===== src/rtl/updown_mod_counter_n.sv =====
`default_nettype none
// ============================================================================
// Module   : updown_mod_counter_n
// Brief    : DIGITS-digit modulo-RADIX synchronous up/down counter with count
//            enable, parallel load and enable-qualified carry/borrow output.
//            Optional macro UPDOWN_COUNTER_SAT_EN: saturate at terminal count
//            instead of wrapping.
// Revision : 1.0 - initial release
// ============================================================================
module updown_mod_counter_n #(
  parameter  int RADIX  = 10,
  parameter  int DIGITS = 2,
  localparam int DW     = $clog2(RADIX)
) (
  input  logic                 clk,
  input  logic                 R,
  input  logic                 M,
  input  logic                 en,
  input  logic                 ld,
  input  logic [DIGITS*DW-1:0] d,
  output logic [DIGITS*DW-1:0] Q,
  output logic [DIGITS*DW-1:0] Qbar,
  output logic                 tc,
  output logic                 cout
);

  localparam logic [DW-1:0] c_DIG_MAX = DW'(RADIX - 1);
  localparam logic [DW:0]   c_RADIX_X = (DW + 1)'(RADIX);

  logic [DIGITS*DW-1:0] r_q;
  logic [DIGITS*DW-1:0] r_qbar;
  logic [DIGITS*DW-1:0] w_next;
  logic [DIGITS-1:0]    w_hit;
  logic [DIGITS:0]      w_ripple;
  logic                 w_term;
  logic                 w_step;

  // w_ripple[k] is high when every digit below k sits at its roll-over value
  always_comb begin : p_ripple
    logic v_run;
    v_run = 1'b1;
    for (int k = 0; k < DIGITS; k++) begin
      w_ripple[k] = v_run;
      v_run       = v_run & w_hit[k];
    end
    w_ripple[DIGITS] = v_run;
  end

  assign w_term = w_ripple[DIGITS];

`ifdef UPDOWN_COUNTER_SAT_EN
  assign w_step = en & ~w_term;
`else
  assign w_step = en;
`endif

  for (genvar k = 0; k < DIGITS; k++) begin : g_digit
    logic [DW-1:0] w_cur;
    logic [DW-1:0] w_ld;
    logic [DW-1:0] w_ld_ok;
    logic [DW-1:0] w_upd;

    assign w_cur    = r_q[k*DW +: DW];
    assign w_ld     = d[k*DW +: DW];
    assign w_hit[k] = M ? (w_cur == '0) : (w_cur == c_DIG_MAX);

    // Out-of-range load digits are forced to zero so Q never leaves 0..RADIX-1
    assign w_ld_ok  = ({1'b0, w_ld} < c_RADIX_X) ? w_ld : '0;

    assign w_upd    = M ? ((w_cur == '0)        ? c_DIG_MAX : w_cur - DW'(1))
                        : ((w_cur == c_DIG_MAX) ? '0        : w_cur + DW'(1));

    assign w_next[k*DW +: DW] = ld                     ? w_ld_ok :
                                (w_step & w_ripple[k]) ? w_upd   :
                                                         w_cur;
  end

  always_ff @(posedge clk or posedge R) begin
    if (R) begin
      r_q    <= '0;
      r_qbar <= '1;
    end else begin
      r_q    <= w_next;
      r_qbar <= ~w_next;
    end
  end

  assign Q    = r_q;
  assign Qbar = r_qbar;
  assign tc   = w_term & ~R;
  assign cout = w_term & en & ~R;

endmodule
`default_nettype wire


===== config.mk =====
export PLATFORM = ihp-sg13g2
export DESIGN_NAME = updown_mod_counter_n
export DESIGN_NICKNAME = d
export VERILOG_FILES = /design/src/rtl/updown_mod_counter_n.sv
export SDC_FILE = /design/constraint.sdc
export NUM_CORES = 1
export LEC_CHECK = 0
export ABC_CLOCK_PERIOD_IN_PS = 900
export CAP_MARGIN = 10
export CORE_AREA = 18 18 81 84
export DETAILED_ROUTE_END_ITERATION = 8
export DIE_AREA = 0 0 99 102
export DONT_BUFFER_PORTS = 1
export GPL_ROUTABILITY_DRIVEN = 0
export PLACE_DENSITY = 0.78
export SLEW_MARGIN = 40
export SYNTH_ARGS = -nofsm -noshare
export SYNTH_HDL_FRONTEND = slang
export SYNTH_SLANG_ARGS = --single-unit
export TNS_END_PERCENT = 5

===== constraint.sdc =====
create_clock -name clk -period 0.9 [get_ports clk]
set_clock_uncertainty 0.05 [all_clocks]
set_input_delay 0.135 -clock clk [delete_from_list [all_inputs] [get_ports clk]]
set_output_delay 0.135 -clock clk [all_outputs]
set_load 0.01 [all_outputs]

==> reports/qor.csv, run 1 <==
stage,metric,value,unit
pwr,leakage power,117,nW
global_routing,number of global-route vias before repair,995,
sta,RSZ-0062 raised after global routing,true,
worst_setup_path,startpoint types,register,
outcome,outcome,finished with violations,
clocking,CTS buffer count,5,
sta,"Slew Viols, Final",0,
worst_setup_path,crit end category,primary output,
sta,post-layout min period,1.13,ns
sta,Slew @ Worst Pin,0.228,ns
sta,Final Hold Fails,0,
worst_setup_path,Worst EP arrival,0.94,ns
cells_and_area,Ant. Diodes,0,
worst_setup_path,Worst setup startpoint,Q[3]$_DFF_PP0_,
pwr,Pwr Total,1.83,mW
synth,Synth Instances,128,
drt,routed wl Metal3,1540,um
pwr,VDD IR-drop max,4.07,mV
floorplanning,die width,99,um
drt,Residual DRC,0,
sta,Tcrit/Tclk final,125,%
clocking,H-tree Lvls,2,
floorplanning,core area,4010,um^2
drt,Post-DRT Antenna Nets,0,
worst_hold_path,HP Start,ld,
worst_setup_path,Crit Reg-Reg Startpoint,Q[4]$_DFF_PP0_,
sta,max-fanout violation count,0,
floorplanning,die height,102,um
synth,"FF+latch count, synth",16,
drt,Total Wirelength,4030,um
drt,First DRT Iteration DRCs,105,
floorplanning,tap cells,0,
clocking,CTS tree,built,
drt,Metal4 WL,182,um
clocking,Max Buffers Root-to-Sink,2,
pwr,Power Density,795,nW/um^2
placement,placed cell count,164,
clocking,clock transition at the registers of the reported paths,0.05,ns
clocking,Clock Tree Root,buf_2,
drt,detailed-route via count,1058,
synth,Synth Warn #,1,
clocking,Worst-Skew Late Latency,0.18,ns
cells_and_area,Fillers,241,
global_routing,initial antenna violation count,0,
placement,DP HPWL,3160,um
sta,final setup violation count,16,
drt,DRT Metal2 WL,2310,um
sta,final hold slack,0.0171,ns
placement,pre-CTS setup slack,-0.119,ns
sta,Final WS setup,-0.225,ns
drt,wire per inst,22.5,um
synth,register area share after synthesis,41.3,%
floorplanning,die area,10100,um^2
synth,Mapped Area,1900,um^2
drt,routed vias/inst,5.91,
worst_setup_path,critical setup path kind,reg -> out,
cells_and_area,Area Growth Syn to Fin,21.0,%
clocking,Sink Count,16,
floorplanning,Starting Density,47.4,%
floorplanning,I/O pin total,31,
outcome,violated checks,negative setup slack,
worst_setup_path,crit path max fanout,3,
cells_and_area,"commonest non-fill, non-tap cell in the layout",buf_1,
worst_hold_path,Tightest Hold Check Type,in -> reg,
placement,I/O Buffers,0,
sta,fmax,889,MHz
global_routing,largest net degree at the start of global routing,18,
synth,Syn Area/Cell,14.8,um^2
drt,DR pass1 iterations,4,
placement,post-place instance area,2090,um^2
global_routing,overflow left after global routing,0,
sta,Relative slew margins,90.9,%
global_routing,GRT Overall Usage,5.82,%
worst_setup_path,Critical Path RT,0.71,ns
cells_and_area,share of layout cells above drive strength 1,15.6,%
synth,Syn Nets,141,
cells_and_area,Final #Nets,191,
floorplanning,FP Rows,17,
cells_and_area,design area,2300,um^2
synth,Netlist cell types,26,
cells_and_area,most frequent cells in the layout,"41 x buf_1, 21 x o21ai_1, 13 x inv_1, 13 x buf_2, 10 x dfrbpq_1",
global_routing,first-pass GRT wire length,6440,um
run,Max Cap Violations,0,
cells_and_area,final non-filler cell total,179,
layout make-up:
cell class	instances	area [um^2]	share of cell area, %
multi-input cells	90	924	40.2
flip-flops and latches	16	795	34.6
repair buffers	52	443	19.3
inverters	13	70.8	3.08
clock buffers	8	67.1	2.92
cell usage after synthesis (all sizes together):
| cell type | instances | area share [%] |
|---|---|---|
| a21o | 3 | 2.0 |
| a21oi | 4 | 1.9 |
| a221oi | 4 | 3.1 |
| a22oi | 5 | 2.9 |
| and3 | 2 | 1.3 |
| buf | 9 | 7.9 |
| dfrbpq | 16 | 41 |
| inv | 13 | 3.7 |
| mux2 | 2 | 1.9 |
| nand2 | 8 | 3.1 |
| nand2b | 8 | 3.8 |
| nand3 | 6 | 2.9 |
| nand3b | 2 | 1.3 |
| nand4 | 1 | 0.57 |
| nor2 | 8 | 3.2 |
| nor2b | 6 | 3.1 |
| nor3 | 2 | 0.96 |
| nor4 | 1 | 0.57 |
| o21ai | 21 | 10 |
| or2 | 3 | 1.4 |
| xnor2 | 3 | 2.3 |
| xor2 | 1 | 0.76 |
routing by layer:
| layer | track usage [%] | up-vias | part of all wire (%) |
|---|---|---|---|
| Metal5 | 0 | - | 0 |
| Metal4 | 0 | 0 | 4.5 |
| Metal3 | 7.66 | 39 | 38 |
| Metal2 | 16.5 | 469 | 57 |
| Metal1 | - | 550 | - |
path summary, 6_finish.rpt:
check,endpoint,slack (ns),depth (start not counted)
max reg2reg,Qbar[6]$_DFF_PP1_,-0.16,7
min in group asynchronous,Q[1]$_DFF_PP0_,0.20,2
max in group asynchronous,Qbar[1]$_DFF_PP1_,0.38,3
min reg2reg,Qbar[5]$_DFF_PP1_,0.43,3
max,cout,-0.23,5
min,Q[4]$_DFF_PP0_,0.02,1
flip-flops by register name (all words and copies together) (netlist names):
signal / cells
Qbar: 8
Q: 8
critical path: stages (launching register included):
cell and delay (ns):
dfrbpq_2 0.20, nor2b_2 0.10, a22oi_1 0.11, or2_1 0.16
buf_1 0.08, nor2_1 0.12
power breakdown:
| group | switching [mW] | total, mW | internal, mW |
|---|---|---|---|
| combinational | 0.220 | 0.425 | 0.205 |
| sequential | 0.0357 | 1.10 | 1.06 |
| clock | 0.157 | 0.304 | 0.147 |
| total | 0.413 | 1.83 | 1.42 |
through the flow:
stage               setup TNS, ns  utilization [%]
floorplan                  -0.836                -
global placement           -0.783             52.2
detailed placement          -1.26             52.2
CTS                         -1.55             55.4
global route                -2.87             57.3
finish                      -1.66             57.3
cells by family (layout without fill, tap and decap cells):
family / Yosys count / count (layout) / synth area share, %
AND/OR/NAND/NOR: 47 / 47 / 22.3
XOR/XNOR: 4 / 4 / 3.06
AO/OA/AOI/OAI: 37 / 37 / 19.9
buffers and inverters: 22 / 73 / 11.7
multiplexers: 2 / 2 / 1.91
flip-flops: 16 / 16 / 41.3
timing repair:
action,4_1_cts,5_1_grt
setup buffers,3,0
endpoints found under the hold margin,4,7
pin swaps,6,1
endpoints found under the setup margin,16,18
hold buffers,1,3
gates resized for setup,11,7
Power figures use the tool's default switching activity.
==> run 2, diff against run 1 <==
--- a/config.mk
+++ b/config.mk
@@ -5,6 +5,7 @@
 export SDC_FILE = /design/constraint.sdc
 export NUM_CORES = 1
 export LEC_CHECK = 0
+export ABC_AREA = 1
 export ABC_CLOCK_PERIOD_IN_PS = 900
 export CAP_MARGIN = 10
 export CORE_AREA = 18 18 81 84
@@ -12,7 +13,7 @@
 export DIE_AREA = 0 0 99 102
 export DONT_BUFFER_PORTS = 1
 export GPL_ROUTABILITY_DRIVEN = 0
-export PLACE_DENSITY = 0.78
+export PLACE_DENSITY = 0.72
 export SLEW_MARGIN = 40
 export SYNTH_ARGS = -nofsm -noshare
 export SYNTH_HDL_FRONTEND = slang
==> run 2 against run 1 <==
  * The run still ends with negative setup slack unresolved
  * Sequential cell count unchanged
  * Critical path type unchanged
  * Via count down 8.5%
  * Die area unchanged
  * Highest routed layer unchanged
  * Sequential power about the same
==> reports/qor.csv, run 2 <==
stage,metric,value,unit,change
sta,Slew @ Worst Pin,0.212,ns,-0.0162 ns
drt,wire per inst,20.8,um,-7.6%
cells_and_area,most frequent cells in the layout,"37 x buf_1, 32 x nand2_1, 17 x inv_1",,
cells_and_area,Fillers,238,,-1.2%
drt,Residual DRC,0,,unchanged
cells_and_area,Final #Nets,194,,+1.6%
synth,top flip-flop cell by instance count after synthesis,dfrbpq_1,,
clocking,Max Buffers Root-to-Sink,2,,unchanged
pwr,Net Switching,0.420,mW,+1.9%
synth,Synth Instances,133,,+3.9%
floorplanning,die area,10100,um^2,unchanged
sta,max-fanout violation count,0,,unchanged
synth,Synth area leaders,"dfrbpq_1 46%, nand2_1 18%, inv_1 6.1%",,
sta,Relative slew margins,91.6,%,+0.65 points
sta,Final WS setup,-0.198,ns,+0.0273 ns
drt,Total Wirelength,3770,um,-6.5%
synth,Netlist cell types,17,,-35%
sta,Final Hold Fails,0,,unchanged
synth,most frequent cell after synthesis,nand2_1,,
cells_and_area,Area Growth Syn to Fin,29.3,%,
placement,I/O Buffers,0,,unchanged
global_routing,largest net degree at the start of global routing,10,,-8
sta,fmax,911,MHz,+2.5%
global_routing,GRT Overall Usage,5.64,%,-0.18 points
global_routing,first-pass GRT wire length,6080,um,-5.7%
placement,DP HPWL,2880,um,-8.6%
worst_setup_path,Worst path slowest cell,dfrbpq_2,,
pwr,internal power,1.37,mW,-3.2%
sta,final setup violation count,14,,-2
pwr,Logic pwr share,22.6,%,-0.7 points
synth,top-area cell type share of the netlist area,45.9,%,+4.6 points
placement,placed cell count,163,,-0.61%
pwr,Switching Share,23.5,%,+0.91 points
clocking,CTS tree,built,,
synth,Synth Warn #,1,,unchanged
run,Max Cap Violations,0,,unchanged
pwr,Power Density,811,nW/um^2,+1.9%
drt,Post-DRT Antenna Nets,0,,unchanged
outcome,violated checks,negative setup slack,,
drt,detailed-route via count,968,,-8.5%
floorplanning,die height,102,um,unchanged
drt,First DRT Iteration DRCs,53,,-50%
worst_hold_path,Tightest Hold Check Type,in -> reg,,
worst_setup_path,Critical Path RT,0.71,ns,about the same
floorplanning,FP Rows,17,,unchanged
outcome,outcome,finished with violations,,
synth,Post-synth top cells,"43 x nand2_1, 19 x inv_1, 16 x dfrbpq_1",,
synth,Mapped Area,1710,um^2,-10%
synth,"FF+latch count, synth",16,,unchanged
clocking,Clock Tree Root,buf_2,,
global_routing,overflow left after global routing,0,,unchanged
pwr,Clock power frac,16.2,%,-0.4 points
worst_setup_path,critical-path cell list,nor2_2 > nand3_1 > nand2_2 > nand3_1 > buf_4 > nor2_2,,
pwr,register share of total power,61.3,%,+1.2 points
synth,"area leader, netlist",dfrbpq_1,,
worst_setup_path,CP max stage delay,0.21,ns,about the same
worst_setup_path,critical setup path kind,reg -> out,,
cells_and_area,Ant. Diodes,0,,unchanged
cells_and_area,Storage cell area,791,um^2,-0.46%
synth,register area share after synthesis,45.9,%,+4.6 points
pwr,leakage power,122,nW,+3.8%
pwr,VDD IR-drop max,7.95,mV,+95%
cells_and_area,final non-filler cell total,181,,+1.1%
sta,final hold slack,0.0105,ns,-0.00655 ns
worst_setup_path,Worst EP arrival,0.91,ns,-0.03 ns
cells_and_area,share of layout cells above drive strength 1,23.8,%,+8.1 points
clocking,Sink Count,16,,unchanged
cells_and_area,multi-input logic area,887,um^2,-3.9%
sta,Tcrit/Tclk final,122,%,-3.0 points
clocking,clock transition at the registers of the reported paths,0.05,ns,about the same
worst_setup_path,startpoint types,register,,
floorplanning,Starting Density,42.6,%,-4.8 points
sta,"Slew Viols, Final",0,,unchanged
cells_and_area,"commonest non-fill, non-tap cell in the layout",buf_1,,
floorplanning,I/O pin total,31,,unchanged
worst_setup_path,family with the most delay on the worst path,simple AND/OR/NAND/NOR gates,,
sta,post-layout min period,1.10,ns,-0.0273 ns
drt,DR pass1 iterations,4,,unchanged
synth,Syn Area/Cell,12.8,um^2,-14%
global_routing,initial antenna violation count,0,,unchanged
sta,RSZ-0062 raised after global routing,true,,
floorplanning,tap cells,0,,unchanged
clocking,CTS buffer count,5,,unchanged
worst_setup_path,crit end category,primary output,,
worst_setup_path,Worst Path Buf+Inv,1,,unchanged
clocking,H-tree Lvls,2,,unchanged
drt,routed vias/inst,5.35,,-9.5%
synth,Syn Nets,146,,+3.5%
worst_setup_path,crit path max fanout,4,,+1
clocking,Worst-Skew Late Latency,0.19,ns,about the same
floorplanning,core area,4010,um^2,unchanged
floorplanning,die width,99,um,unchanged
global_routing,number of global-route vias before repair,1023,,+2.8%
## run 2: cell count changes in the layout (fill, tap and decap cells not counted), moves of 5 or more
cell and delta:
nand2_2 +11, nor2_2 +5, nand3_1 +5, a21oi_2 +5
nand2_1 +25, a22oi_1 -5, o21ai_1 -16
## run 2: cell families after synthesis
group | after synthesis | share of synthesized area (%)
AO/OA/AOI/OAI | 14 | 7.44
XOR/XNOR | 4 | 3.40
flip-flops | 16 | 45.9
AND/OR/NAND/NOR | 77 | 35.9
buffers and inverters | 22 | 7.33
## run 2: power groups by stage
stage / Sequential, mW / Combinational (mW) / Clock [mW]
finish: 1.10 / 0.404 / 0.289
global route: 1.10 / 0.457 / 0.331
CTS: 1.09 / 0.378 / 0.298
detailed placement: 1.10 / 0.340 / 0
global placement: 1.10 / 0.332 / 0
floorplan: 1.11 / 0.198 / 0
## run 2: metal layers
layer / vias up / GRT usage, % / routed length, um
Metal1: 525 / - / -
Metal2: 431 / 14.8 / 2250
Metal3: 12 / 8.36 / 1490
Metal4: 0 / 0.0470 / 32
Metal5: - / 0 / 0
## run 2: layout make-up
type / count / area share, %
multi-input cells: 95 / 40.2
flip-flops and latches: 16 / 35.8
repair buffers: 42 / 15.6
inverters: 21 / 5.67
clock buffers: 7 / 2.71
## run 2: final timing paths
| check | start | endpoint | slack [ns] | cells past startpoint |
|---|---|---|---|---|
| min in group asynchronous | R | Q[0]$_DFF_PP0_ | 0.32 | 2 |
| worst min register to register | Q[5]$_DFF_PP0_ | Q[5]$_DFF_PP0_ | 0.39 | 4 |
| max in group asynchronous | R | Qbar[7]$_DFF_PP1_ | 0.46 | 2 |
| worst max-delay path | Q[0]$_DFF_PP0_ | cout | -0.20 | 6 |
| worst max register to register | Q[0]$_DFF_PP0_ | Qbar[5]$_DFF_PP1_ | -0.18 | 10 |
| worst min-delay path | d[7] | Qbar[7]$_DFF_PP1_ | 0.01 | 2 |
## run 2: timing repair
item	CTS	global route
hold buffers	1	0
pin swaps	9	8
endpoints found under the setup margin	14	16
setup buffers	10	0
hold endpoints to repair	2	0
gates resized for setup	9	18
## run 2: through the flow
| step | cell area (um^2) | setup slack [ns] | power (mW) | setup TNS (ns) | util, % |
|---|---|---|---|---|---|
| after floorplan | 1710 | -0.134 | 1.31 | -1.14 | - |
| after global placement | 1940 | -0.0666 | 1.43 | -0.561 | 48.5 |
| after detailed placement | 1940 | -0.107 | 1.44 | -0.921 | 48.5 |
| after CTS | 2140 | -0.180 | 1.77 | -1.88 | 53.4 |
| after global routing | 2210 | -0.284 | 1.89 | -3.26 | 55.1 |
| final | 2210 | -0.198 | 1.79 | -2.00 | 55.1 |
